## src/rtl/serial_alu_seq_if.sv

```systemverilog
// Request/response bundle of the bit-serial ALU sequencer.
// The zero port exists only when ZERO_FLAG_EN is defined.
interface serial_alu_seq_if #(
    parameter int WIDTH = 4
);
    logic             start;
    logic [1:0]       sel;
    logic [WIDTH-1:0] op_a;
    logic [WIDTH-1:0] op_b;
    logic             cin;
    logic             busy;
    logic             done;
    logic [WIDTH-1:0] result;
    logic             cout;
`ifdef ZERO_FLAG_EN
    logic             zero;
`endif

    modport master (
        output start, sel, op_a, op_b, cin,
        input  busy, done, result, cout
`ifdef ZERO_FLAG_EN
        , input zero
`endif
    );

    modport slave (
        input  start, sel, op_a, op_b, cin,
        output busy, done, result, cout
`ifdef ZERO_FLAG_EN
        , output zero
`endif
    );
endinterface

```

## src/rtl/serial_alu_seq.sv

```systemverilog
// Bit-serial sequencer around a 1-bit arithmetic slice, LSB first over WIDTH cycles.
// Optional zero flag when ZERO_FLAG_EN is defined.
module serial_alu_seq #(
    parameter int WIDTH = 4
) (
    input  logic             clk,
    input  logic             rst,
    serial_alu_seq_if.slave  bus,
    output logic             slice_s1,
    output logic             slice_s0,
    output logic             slice_a,
    output logic             slice_b,
    output logic             slice_cin,
    input  logic             slice_f,
    input  logic             slice_cout
);
    localparam int CW = (WIDTH > 2) ? $clog2(WIDTH) : 1;
    localparam logic [CW-1:0] CNT_LAST = CW'(WIDTH - 1);
    localparam logic [CW-1:0] CNT_ONE  = CW'(1);
    localparam logic [CW-1:0] CNT_ZERO = CW'(0);

    typedef enum logic [1:0] {
        S_IDLE = 2'd0,
        S_RUN  = 2'd1,
        S_DONE = 2'd2
    } state_e;

    state_e           state_q, state_d;
    logic [1:0]       sel_q, sel_d;
    logic [WIDTH-1:0] a_sh_q, a_sh_d;
    logic [WIDTH-1:0] b_sh_q, b_sh_d;
    logic [WIDTH-1:0] res_sh_q, res_sh_d;
    logic [WIDTH-1:0] result_q, result_d;
    logic [CW-1:0]    cnt_q, cnt_d;
    logic             carry_q, carry_d;
    logic             cout_q, cout_d;
    logic             busy_q, busy_d;
    logic             done_q, done_d;
`ifdef ZERO_FLAG_EN
    logic             zero_q, zero_d;
`endif

    logic             bit_s;
    logic             carry_s;

    // Transfer mode bypasses the slice, whose 00 path is not carry-safe.
    function automatic logic [1:0] pick_bit(input logic [1:0] s, input logic a0,
                                            input logic f, input logic co);
        logic [1:0] r;
        if (s == 2'b00) begin
            r = {1'b0, a0};
        end else begin
            r = {co, f};
        end
        return r;
    endfunction

    assign {carry_s, bit_s} = pick_bit(sel_q, a_sh_q[0], slice_f, slice_cout);

    // State register.
    always_ff @(posedge clk or posedge rst) begin
        if (rst) begin
            state_q <= S_IDLE;
        end else begin
            state_q <= state_d;
        end
    end

    // Next-state, datapath and output decode.
    always_comb begin
        state_d  = state_q;
        sel_d    = sel_q;
        a_sh_d   = a_sh_q;
        b_sh_d   = b_sh_q;
        res_sh_d = res_sh_q;
        result_d = result_q;
        cnt_d    = cnt_q;
        carry_d  = carry_q;
        cout_d   = cout_q;
        busy_d   = 1'b0;
        done_d   = 1'b0;
`ifdef ZERO_FLAG_EN
        zero_d   = zero_q;
`endif
        case (state_q)
            S_IDLE, S_DONE: begin
                if (bus.start) begin
                    state_d = S_RUN;
                    sel_d   = bus.sel;
                    a_sh_d  = bus.op_a;
                    b_sh_d  = bus.op_b;
                    carry_d = bus.cin;
                    cnt_d   = CNT_ZERO;
                    busy_d  = 1'b1;
                end else begin
                    state_d = S_IDLE;
                end
            end
            S_RUN: begin
                res_sh_d = {bit_s, res_sh_q[WIDTH-1:1]};
                a_sh_d   = {1'b0, a_sh_q[WIDTH-1:1]};
                b_sh_d   = {1'b0, b_sh_q[WIDTH-1:1]};
                carry_d  = carry_s;
                cnt_d    = cnt_q + CNT_ONE;
                if (cnt_q == CNT_LAST) begin
                    state_d  = S_DONE;
                    cnt_d    = CNT_ZERO;
                    result_d = res_sh_d;
                    cout_d   = carry_s;
                    done_d   = 1'b1;
`ifdef ZERO_FLAG_EN
                    zero_d   = (res_sh_d == {WIDTH{1'b0}});
`endif
                end else begin
                    busy_d = 1'b1;
                end
            end
            default: begin
                state_d = S_IDLE;
            end
        endcase
    end

    // Datapath and output registers.
    always_ff @(posedge clk or posedge rst) begin
        if (rst) begin
            sel_q    <= 2'b00;
            a_sh_q   <= {WIDTH{1'b0}};
            b_sh_q   <= {WIDTH{1'b0}};
            res_sh_q <= {WIDTH{1'b0}};
            result_q <= {WIDTH{1'b0}};
            cnt_q    <= CNT_ZERO;
            carry_q  <= 1'b0;
            cout_q   <= 1'b0;
            busy_q   <= 1'b0;
            done_q   <= 1'b0;
`ifdef ZERO_FLAG_EN
            zero_q   <= 1'b0;
`endif
        end else begin
            sel_q    <= sel_d;
            a_sh_q   <= a_sh_d;
            b_sh_q   <= b_sh_d;
            res_sh_q <= res_sh_d;
            result_q <= result_d;
            cnt_q    <= cnt_d;
            carry_q  <= carry_d;
            cout_q   <= cout_d;
            busy_q   <= busy_d;
            done_q   <= done_d;
`ifdef ZERO_FLAG_EN
            zero_q   <= zero_d;
`endif
        end
    end

    assign bus.busy   = busy_q;
    assign bus.done   = done_q;
    assign bus.result = result_q;
    assign bus.cout   = cout_q;
`ifdef ZERO_FLAG_EN
    assign bus.zero   = zero_q;
`endif

    assign slice_s1  = sel_q[1];
    assign slice_s0  = sel_q[0];
    assign slice_a   = a_sh_q[0];
    assign slice_b   = b_sh_q[0];
    assign slice_cin = carry_q;
endmodule

```

## src/flat_wrapper.sv

```systemverilog
// flat-port wrapper written by rule: the top's interface ports become plain ports
module serial_alu_seq_flat 
#(
    parameter int WIDTH = 4
)
  (clk, rst, slice_s1, slice_s0, slice_a, slice_b, slice_cin, slice_f, slice_cout, bus_start, bus_sel, bus_op_a, bus_op_b, bus_cin, bus_busy, bus_done, bus_result, bus_cout);
  serial_alu_seq_if #(.WIDTH(WIDTH)) bus_i ();
  input  logic clk;
  input  logic rst;
  output logic slice_s1;
  output logic slice_s0;
  output logic slice_a;
  output logic slice_b;
  output logic slice_cin;
  input  logic slice_f;
  input  logic slice_cout;
  input wire logic [$bits(bus_i.start)-1:0] bus_start;
  input wire logic [$bits(bus_i.sel)-1:0] bus_sel;
  input wire logic [$bits(bus_i.op_a)-1:0] bus_op_a;
  input wire logic [$bits(bus_i.op_b)-1:0] bus_op_b;
  input wire logic [$bits(bus_i.cin)-1:0] bus_cin;
  output wire logic [$bits(bus_i.busy)-1:0] bus_busy;
  output wire logic [$bits(bus_i.done)-1:0] bus_done;
  output wire logic [$bits(bus_i.result)-1:0] bus_result;
  output wire logic [$bits(bus_i.cout)-1:0] bus_cout;
  assign bus_i.start = bus_start;
  assign bus_i.sel = bus_sel;
  assign bus_i.op_a = bus_op_a;
  assign bus_i.op_b = bus_op_b;
  assign bus_i.cin = bus_cin;
  assign bus_busy = bus_i.busy;
  assign bus_done = bus_i.done;
  assign bus_result = bus_i.result;
  assign bus_cout = bus_i.cout;
  serial_alu_seq #(.WIDTH(WIDTH)) u_core (.clk(clk), .rst(rst), .bus(bus_i), .slice_s1(slice_s1), .slice_s0(slice_s0), .slice_a(slice_a), .slice_b(slice_b), .slice_cin(slice_cin), .slice_f(slice_f), .slice_cout(slice_cout));
endmodule
```

## config.mk

```make
export PLATFORM = asap7
export DESIGN_NAME = serial_alu_seq_flat
export DESIGN_NICKNAME = d
export VERILOG_FILES = /design/src/rtl/serial_alu_seq_if.sv /design/src/rtl/serial_alu_seq.sv /design/src/flat_wrapper.sv
export SDC_FILE = /design/constraint.sdc
export NUM_CORES = 1
export LEC_CHECK = 0
export BUFFER_PORTS_ARGS = -buffer_cell BUFx2_ASAP7_75t_R
export CAP_MARGIN = 10
export CORE_UTILIZATION = 30
export CORNER = BC
export DETAILED_ROUTE_END_ITERATION = 16
export GPL_TIMING_DRIVEN = 0
export SLEW_MARGIN = 10
export SYNTH_ARGS = -nofsm -noshare
export SYNTH_HDL_FRONTEND = slang
export SYNTH_SLANG_ARGS = --single-unit
```

## constraint.sdc

```tcl
# times in ps, capacitances in fF
create_clock -name clk -period 240 [get_ports clk]
set_input_delay 48 -clock clk [delete_from_list [all_inputs] [get_ports clk]]
set_output_delay 48 -clock clk [all_outputs]
set_load 10 [all_outputs]
```

==> impl_metrics.json, run 1 <==
{
  "num_vias": 1180,
  "crit_type": "reg2out",
  "dpl.hpwl_um": 249,
  "final_util": 0.4021,
  "io_buffers": 26,
  "overflow": 0,
  "fin_crit_ps": 175.1,
  "critPathLaunch": "u_core.a_sh_q[0]",
  "synthSimpleGateAreaFrac": 0.1345,
  "fin_skew_ps": 2.864,
  "synthFlopType": "DFFASRHQNx1",
  "drtAntennaViolNets": 0,
  "total_power_uw": 863.5,
  "layout.nets": 180,
  "clock_sinks": 25,
  "synth_comb_area_leader": "compound AO/OA/AOI/OAI gates",
  "grt_pass1_wl_um": 520,
  "cp.required_ps": 192,
  "cts.repair.resized": 0,
  "rr_startpoint": "u_core.state_q[0]",
  "reg2reg_depth": 4,
  "cts.path.max_buffers": 2,
  "dp_cells": 213,
  "antenna_cells": 0,
  "clk_latency_ps": 36,
  "wl_um": 325,
  "grt_max_degree": 26,
  "die_area_um2": 92.24,
  "avgViaCountPerCell": 5.438,
  "synth_xor_area_frac": 0,
  "slew_viol_final": 0,
  "synth_compound_area_frac": 0.2193,
  "hold_violations": 0,
  "syn_to_final_growth_pct": 27.73,
  "async_flop_share": 1.000,
  "drv_cap": 0,
  "fin_cells": 217,
  "rsz0062_at_grt": "false",
  "nFillCells": 272,
  "synth-warning-count": 1,
  "syn-instance-count": 109,
  "end_kind": "primary output",
  "relSlewSlack": 0.5159,
  "r2r_slack_ps": 74,
  "initial_utilization": 0.3148,
  "place_congestion": 0.5082,
  "synthAdderAreaFrac": 0,
  "drc": 0,
  "clock-root-buffer": "BUFx2",
  "htreeDepth": 1,
  "avgSynthCellArea_um2": 0.1592,
  "vdd_ir_drop_max_uv": 6079,
  "max_freq_mhz": 5711,
  "outcome": "finished, final reports clean",
  "ys_seq_area_frac": 0.5462,
  "pin_count": 28,
  "p_leak_uw": 0.008769,
  "postCtsSetupRepairBufs": 0,
  "drive_gt1_frac": 0.3006,
  "netlist_area_um2": 17.35,
  "setup_tns_ps": 0,
  "clk_pin_slew_ps": 30,
  "cp.arrival_ps": 127,
  "grt_pass1_vias": 1152,
  "post_drt_wl_per_cell_um": 1.498,
  "post-route-period-util": 0.7296,
  "setup_viol": 0,
  "ys_ff_latch": 25,
  "r2r_end": "u_core.res_sh_q[3]",
  "core_region_area_um2": 55.11,
  "die_h_um": 9.604,
  "final_cell_mix": "BUFx2 (33), INVx1 (25), DFFASRHQNx1 (25), TIEHIx1 (25), AND3x1 (10)",
  "grt_use_total": 0.04579,
  "ys_types": 23,
  "drt_first_iter_violations": 33,
  "power.density_mw_per_mm2": 38960,
  "die_w_um": 9.604,
  "std_cell_rows": 27,
  "drt_pass1_iterations": 2,
  "cts_buffers": 3,
  "tightest_slew_ps": 154.9,
  "cp_max_fo": 2,
  "layout_commonest_cell": "BUFx2",
  "holdCritPathClass": "in2reg",
  "cts_tree": "done",
  "startpoint_type": "register",
  "hold_buffers": 0,
  "critPathCapture": "slice_a"
}
[layout make-up]
| cell class | count | area (um^2) | area share |
|---|---|---|---|
| plain buffers | 6 | 0.5978 | 0.02697 |
| clock buffers | 4 | 0.2916 | 0.01316 |
| inverters | 25 | 1.094 | 0.04934 |
| multi-input cells | 52 | 6.138 | 0.2770 |
| flip-flops and latches | 25 | 9.477 | 0.4276 |
| well taps | 54 | 1.575 | 0.07105 |
| tie cells | 25 | 1.094 | 0.04934 |
| repair buffers | 26 | 1.895 | 0.08553 |
[per-layer routing]
metal / vias to the layer above / global-route usage / routed length (um)
M1: 448 / - / -
M2: 645 / 0.09357 / 116
M3: 64 / 0.08986 / 156
M4: 23 / 0.01049 / 22
M5: 0 / 0.03144 / 29
M6: 0 / 0 / 0
M7: - / 0 / 0
[worst min path at each step]
stage	endpoint	start	cells past startpoint
finish	u_core.sel_q[0]	bus_sel[0]	2
global route	u_core.sel_q[0]	bus_sel[0]	2
CTS	u_core.sel_q[1]	bus_sel[1]	2
detailed placement	u_core.bus.result[0]	u_core.bus.result[0]	1
global placement	u_core.res_sh_q[1]	u_core.res_sh_q[1]	1
floorplan	u_core.res_sh_q[1]	u_core.res_sh_q[1]	1
[logic make-up after synthesis]
group,after synthesis
AO/OA/AOI/OAI,27
buffers and inverters,31
flip-flops,25
other,1
AND/OR/NAND/NOR,25
[registers in the layout (all words and copies together), names as in the netlist, 2 cells and up]
| signal | cells |
|---|---|
| u_core.a_sh_q | 4 |
| u_core.b_sh_q | 4 |
| u_core.bus.result | 4 |
| u_core.res_sh_q | 3 |
| u_core.cnt_q | 2 |
| u_core.sel_q | 2 |
| u_core.state_q | 2 |
[report_power, final]
group	internal [uW]	switching (uW)	total, uW
sequential	264	51.8	315
clock	22.4	45.9	68.3
combinational	178	302	480
[cells in the mapped netlist, types with 3 or more instances]
library cell	n	area share
AND2x2	3	0.015
AOI21x1	5	0.034
AND3x1	10	0.050
OAI21x1	3	0.020
OA21x2	3	0.018
NAND2x1	4	0.020
DFFASRHQNx1	25	0.55
AND4x1	3	0.018
INVx1	25	0.063
BUFx2	3	0.013
AO221x1	6	0.050
OA31x2	3	0.038
[critical path: stages, from the launching register on]
cell         delay, ps
DFFASRHQNx1         50
INVx1               13
BUFx2               28
[metrics by stage]
| step | area, um^2 | setup WS (ps) | hold WS [ps] |
|---|---|---|---|
| 2_1_floorplan | 18.40 | 87.76 | 37.79 |
| 3_3_place_gp | 21.87 | 79.35 | 39.09 |
| 3_5_place_dp | 21.87 | 77.31 | 39.63 |
| 4_1_cts | 22.16 | 63.80 | 22.27 |
| 5_1_grt | 22.16 | 60.25 | 21.56 |
| 6_report | 22.16 | 64.90 | 22.99 |
Power figures use the tool's default switching activity.
==> run 2: changes to the inputs <==
==> constraint.sdc (replaced) <==
# times in ps, capacitances in fF
create_clock -name clk -period 160 [get_ports clk]
set_input_delay 32 -clock clk [delete_from_list [all_inputs] [get_ports clk]]
set_output_delay 32 -clock clk [all_outputs]
set_load 10 [all_outputs]
==> run 2 against run 1 <==
Design area grew 2.3%; critical endpoint is now bus_result[2]; global-route usage is 0.089 points higher; worst hold slack lost 17 ps; critical path type unchanged; largest cell class unchanged; combinational power up 60%; clock-buffer cell count did not move.
==> impl_metrics.json, run 2 (synthesis gave the netlist of run 1 again) <==
{
  "layout.nets": 185,
  "cp_max_fo": 2,
  "multi_input_area_um2": 6.197,
  "place_ws_ps": -2.688,
  "wl_um": 333,
  "grt_use_total": 0.04668,
  "p_leak_uw": 0.009223,
  "vdd_ir_drop_max_uv": 9316,
  "setup_tns_ps": 0,
  "crit_type": "reg2out",
  "holdCritPathClass": "in2reg",
  "clk_latency_ps": 37,
  "antenna_cells": 0,
  "die_h_um": 9.604,
  "register_area_um2": 9.477,
  "slew_viol_final": 0,
  "drtAntennaViolNets": 0,
  "grt_pass1_wl_um": 531,
  "core_region_area_um2": 55.11,
  "place_congestion": 0.5082,
  "avgViaCountPerCell": 5.446,
  "cts_tree": "done",
  "clock_sinks": 25,
  "grt_pass1_vias": 1176,
  "rsz0062_at_grt": "false",
  "outcome": "finished, final reports clean",
  "clock-root-buffer": "BUFx2",
  "relSlewSlack": 0.5162,
  "cp.arrival_ps": 123,
  "max_freq_mhz": 6458,
  "pin_count": 28,
  "clk_pin_slew_ps": 32,
  "drv_cap": 0,
  "fin_cells": 222,
  "final_cell_mix": "BUFx2 (32), INVx1 (25), DFFASRHQNx1 (25), TIEHIx1 (25), AND3x1 (10)",
  "tightest_slew_ps": 154.8,
  "power.density_mw_per_mm2": 58980,
  "post-route-period-util": 0.9678,
  "grt_max_degree": 26,
  "hold_buffers": 0,
  "startpoint_type": "register",
  "nFillCells": 270,
  "rr_startpoint": "u_core.state_q[0]",
  "die_area_um2": 92.24,
  "layout_commonest_cell": "BUFx2",
  "num_vias": 1209,
  "cp.required_ps": 128,
  "setup_slack_ps": 5.154,
  "setup_viol": 0,
  "drive_gt1_frac": 0.3274,
  "overflow": 0,
  "drc": 0,
  "die_w_um": 9.604,
  "io_buffers": 26,
  "fin_crit_ps": 154.8,
  "std_cell_rows": 27,
  "hold_violations": 0,
  "post_drt_wl_per_cell_um": 1.500,
  "htreeDepth": 1,
  "syn_to_final_growth_pct": 30.67,
  "drt_first_iter_violations": 53,
  "dp_cells": 213,
  "initial_utilization": 0.3148,
  "end_kind": "primary output",
  "fin_skew_ps": 3.902,
  "drt_pass1_iterations": 3,
  "dpl.hpwl_um": 249,
  "cts_buffers": 3,
  "cts.path.max_buffers": 2,
  "critPathLaunch": "u_core.bus.result[2]",
  "hp-start": "bus_sel[0]"
}
-- run 2: cell count changes in the layout (fill, tap and decap cells not counted) --
cell / change
NAND2x2: +1
BUFx2: -1
NAND2x1: -1
BUFx3: +6
-- run 2: where the power goes --
part           leakage (uW)  switching [uW]  total, uW  internal (uW)
Sequential          0.00292            68.3        464            395
Clock              0.000174            69.5        103           33.7
Combinational       0.00613             475        770            295
Total               0.00922             613       1340            724
-- run 2: critical path: stages, from the launching register on --
cell         delay [ps]
DFFASRHQNx1          50
INVx1                 9
BUFx2                26
-- run 2: worst paths after layout --
check	end	slack [ps]	depth (start not counted)
max in group asynchronous	u_core.res_sh_q[3]	106	2
min	u_core.sel_q[0]	6	2
max reg2reg	u_core.slice_cin	5	5
min in group asynchronous	u_core.b_sh_q[0]	28	2
min reg2reg	u_core.bus.result[0]	40	1
max	bus_result[2]	5	2
-- run 2: what timing repair did --
action                     4_1_cts  5_1_grt
resized for setup                1        1
pin swaps                        1        0
setup buffers                    4        1
setup endpoints to repair        6        2
-- run 2: cell type report --
cell class,count,share of cell area
repair buffers,31,0.1035
plain buffers,6,0.02637
clock buffers,4,0.01286
inverters,25,0.04823
well taps,54,0.06945
flip-flops and latches,25,0.4180
tie cells,25,0.04823
multi-input cells,52,0.2733
-- run 2: per-layer routing --
layer / wire length [um] / part of all wire / track usage / vias up
M3: 160 / 0.48 / 0.09126 / 70
M4: 21 / 0.063 / 0.01049 / 21
M6: 0 / 0 / 0 / 0
M7: 0 / 0 / 0 / -
M1: - / - / - / 458
M5: 28 / 0.084 / 0.03144 / 0
M2: 122 / 0.37 / 0.09649 / 660
-- run 2: metrics by stage --
| stage | cell area [um^2] | utilization | power [uW] | hold WS, ps |
|---|---|---|---|---|
| floorplan | 18.40 | - | 1082 | 36.88 |
| global placement | 21.87 | 0.3968 | 1194 | 39.09 |
| detailed placement | 21.87 | 0.3968 | 1205 | 39.63 |
| CTS | 22.57 | 0.4095 | 1333 | 6.269 |
| global route | 22.67 | 0.4114 | 1380 | 5.567 |
| finish | 22.67 | 0.4114 | 1337 | 5.507 |
==> run 3: changes to the inputs <==
--- a/config.mk
+++ b/config.mk
@@ -5,6 +5,8 @@
 export SDC_FILE = /design/constraint.sdc
 export NUM_CORES = 1
 export LEC_CHECK = 0
+export ABC_AREA = 1
+export ABC_CLOCK_PERIOD_IN_PS = 160
 export BUFFER_PORTS_ARGS = -buffer_cell BUFx2_ASAP7_75t_R
 export CAP_MARGIN = 10
 export CORE_UTILIZATION = 30
==> run 3 against run 2 <==
Via count fell by 5.4%; combinational power up 9.0%; total power rose by 6.1%; utilization fell by 0.72 points; synthesized area up 6.7%; clock-buffer cell count unchanged; maximum frequency up 1.8%; routed wire length is 14% lower; clock power increased by 36%; setup slack improved by 2.7 ps.
==> impl_metrics.json, run 3 <==
{
  "outcome": "finished, final reports clean",
  "clock-root-buffer": "BUFx2",
  "yosysTopAreaCell": "DFFASRHQNx1",
  "wl_m3_um": 118,
  "setup_viol": 0,
  "tightest_slew_ps": 153.3,
  "std_cell_rows": 28,
  "core_region_area_um2": 59.19,
  "drc": 0,
  "setup_tns_ps": 0,
  "synthTopCellsByArea": "DFFASRHQNx1 (51%), NAND2x1 (16%), INVx1 (6.9%)",
  "vdd_ir_drop_max_uv": 9768,
  "synth_compound_area_frac": 0.1354,
  "cp_max_fo": 2,
  "wl_m2_um": 130,
  "synthAdderAreaFrac": 0,
  "pin_count": 28,
  "drtAntennaViolNets": 0,
  "drv_cap": 0,
  "startpoint_type": "register",
  "htreeDepth": 1,
  "io_buffers": 27,
  "rsz0062_at_grt": "false",
  "place_ws_ps": 12.85,
  "power.density_mw_per_mm2": 59280,
  "die_h_um": 9.856,
  "grt_pass1_wl_um": 488,
  "synthSimpleGateAreaFrac": 0.2567,
  "layout.nets": 204,
  "synth_xor_area_frac": 0,
  "p_leak_uw": 0.01055,
  "synth_comb_area_leader": "simple AND/OR/NAND/NOR gates",
  "clk_latency_ps": 36,
  "overflow": 0,
  "fin_skew_ps": 3.134,
  "cts.path.max_buffers": 2,
  "netlist_area_um2": 18.52,
  "die_area_um2": 97.14,
  "cp.required_ps": 128,
  "drt_pass1_iterations": 3,
  "synthFlopType": "DFFASRHQNx1",
  "hold_violations": 0,
  "nFillCells": 338,
  "ys_seq_area_frac": 0.5118,
  "drt_first_iter_violations": 20,
  "grt_max_degree": 26,
  "synth_most_common_cell": "NAND2x1",
  "synth-warning-count": 1,
  "setup_slack_ps": 7.856,
  "clk_pin_slew_ps": 31,
  "post_drt_wl_per_cell_um": 1.173,
  "fin_crit_ps": 152.1,
  "syn-instance-count": 129,
  "post-route-period-util": 0.9509,
  "initial_utilization": 0.3128,
  "total_power_uw": 1418,
  "relSlewSlack": 0.5208,
  "top_layer_used": "M5",
  "hold_buffers": 0,
  "clock_sinks": 25,
  "die_w_um": 9.856,
  "m4WireLength_um": 22,
  "ys_ff_latch": 25,
  "dpl.hpwl_um": 221.9,
  "synth_common_cells": "NAND2x1 (34), INVx1 (29), DFFASRHQNx1 (25)",
  "cts_buffers": 3,
  "slew_viol_final": 0,
  "avgViaCountPerCell": 4.708,
  "grt_pass1_vias": 1096,
  "final_cell_mix": "NAND2x1 (34), INVx1 (29), BUFx2 (27)",
  "synth_top_area_share": 0.5118,
  "antenna_cells": 0,
  "layout_commonest_cell": "NAND2x1",
  "holdCritPathClass": "in2reg",
  "crit_type": "reg2out",
  "max_freq_mhz": 6573,
  "drive_gt1_frac": 0.2299,
  "syn_to_final_growth_pct": 29.21,
  "place_congestion": 0.5007,
  "cts_tree": "done",
  "async_flop_share": 1.000,
  "grt_use_total": 0.03902,
  "end_kind": "primary output",
  "num_vias": 1144,
  "cp.arrival_ps": 120,
  "wl_um": 285,
  "ys_types": 18,
  "avgSynthCellArea_um2": 0.1435
}
==> run 3: cell types whose count changed after synthesis, moves of 4 or more <==
cell     before  now
AOI22x1       0    6
NOR2x1        2    6
INVx1        25   29
AO221x1       6    0
AO21x1        2    6
AND3x1       10    2
NAND2x1       4   34
==> run 3: kinds of logic after synthesis <==
family          after synthesis
simple gates                 49
buf+inv                      33
flops                        25
compound gates               21
other cells                   1
==> run 3: through the flow <==
step                      utilization  hold WS, ps  std cells  cell area, um^2
final                          0.4042        2.818        243            23.93
after global routing           0.4042        1.051        243            23.93
after CTS                      0.4034        2.225        243            23.88
after detailed placement       0.3914        37.80        236            23.17
after global placement         0.3914        37.84        236            23.17
after floorplan                     -        32.95        153            19.57
==> run 3: power breakdown <==
part	switching [uW]	internal [uW]	leakage [uW]
clock network	71.5	68.2	0.000359
logic	570	269	0.00735
registers	56.7	383	0.00284
==> run 3: final timing paths <==
kind                                 startpoint          endpoint  slack [ps]  depth (start not counted)
setup / recovery           u_core.bus.result[3]     bus_result[3]           8                          2
hold / removal                      bus_op_b[3]  u_core.b_sh_q[3]           3                          3
setup reg to reg              u_core.state_q[1]  u_core.b_sh_q[2]           8                          5
hold reg to reg                u_core.a_sh_q[3]  u_core.a_sh_q[3]          38                          1
max in group asynchronous                   rst  u_core.b_sh_q[2]         107                          2
min in group asynchronous                   rst  u_core.b_sh_q[0]          29                          2
==> run 3: metal layers <==
layer  GRT usage  vias up
M1             -      476
M2       0.09741      617
M3       0.06278       38
M4       0.01498       13
M5       0.01865        0
M6             0        0
M7             0        -
==> run 3: area by class of cell <==
cell class,instances,area (um^2),share of cell area
plain buffers,2,0.2916,0.01219
repair buffers,30,2.274,0.09506
well taps,56,1.633,0.06825
clock buffers,4,0.4520,0.01889
inverters,31,1.443,0.06033
flip-flops and latches,25,9.477,0.3961
multi-input cells,70,7.261,0.3035
tie cells,25,1.094,0.04570
==> run 3: worst max-delay path, stage by stage, from the launching register on <==
cell         delay [ps]
DFFASRHQNx1          43
INVx1                12
BUFx2                28
==> run 3: repair_timing <==
item / in CTS / in global routing
gates resized for setup: 0 / 3
setup buffers: 3 / 0
setup endpoints to repair: 3 / 3
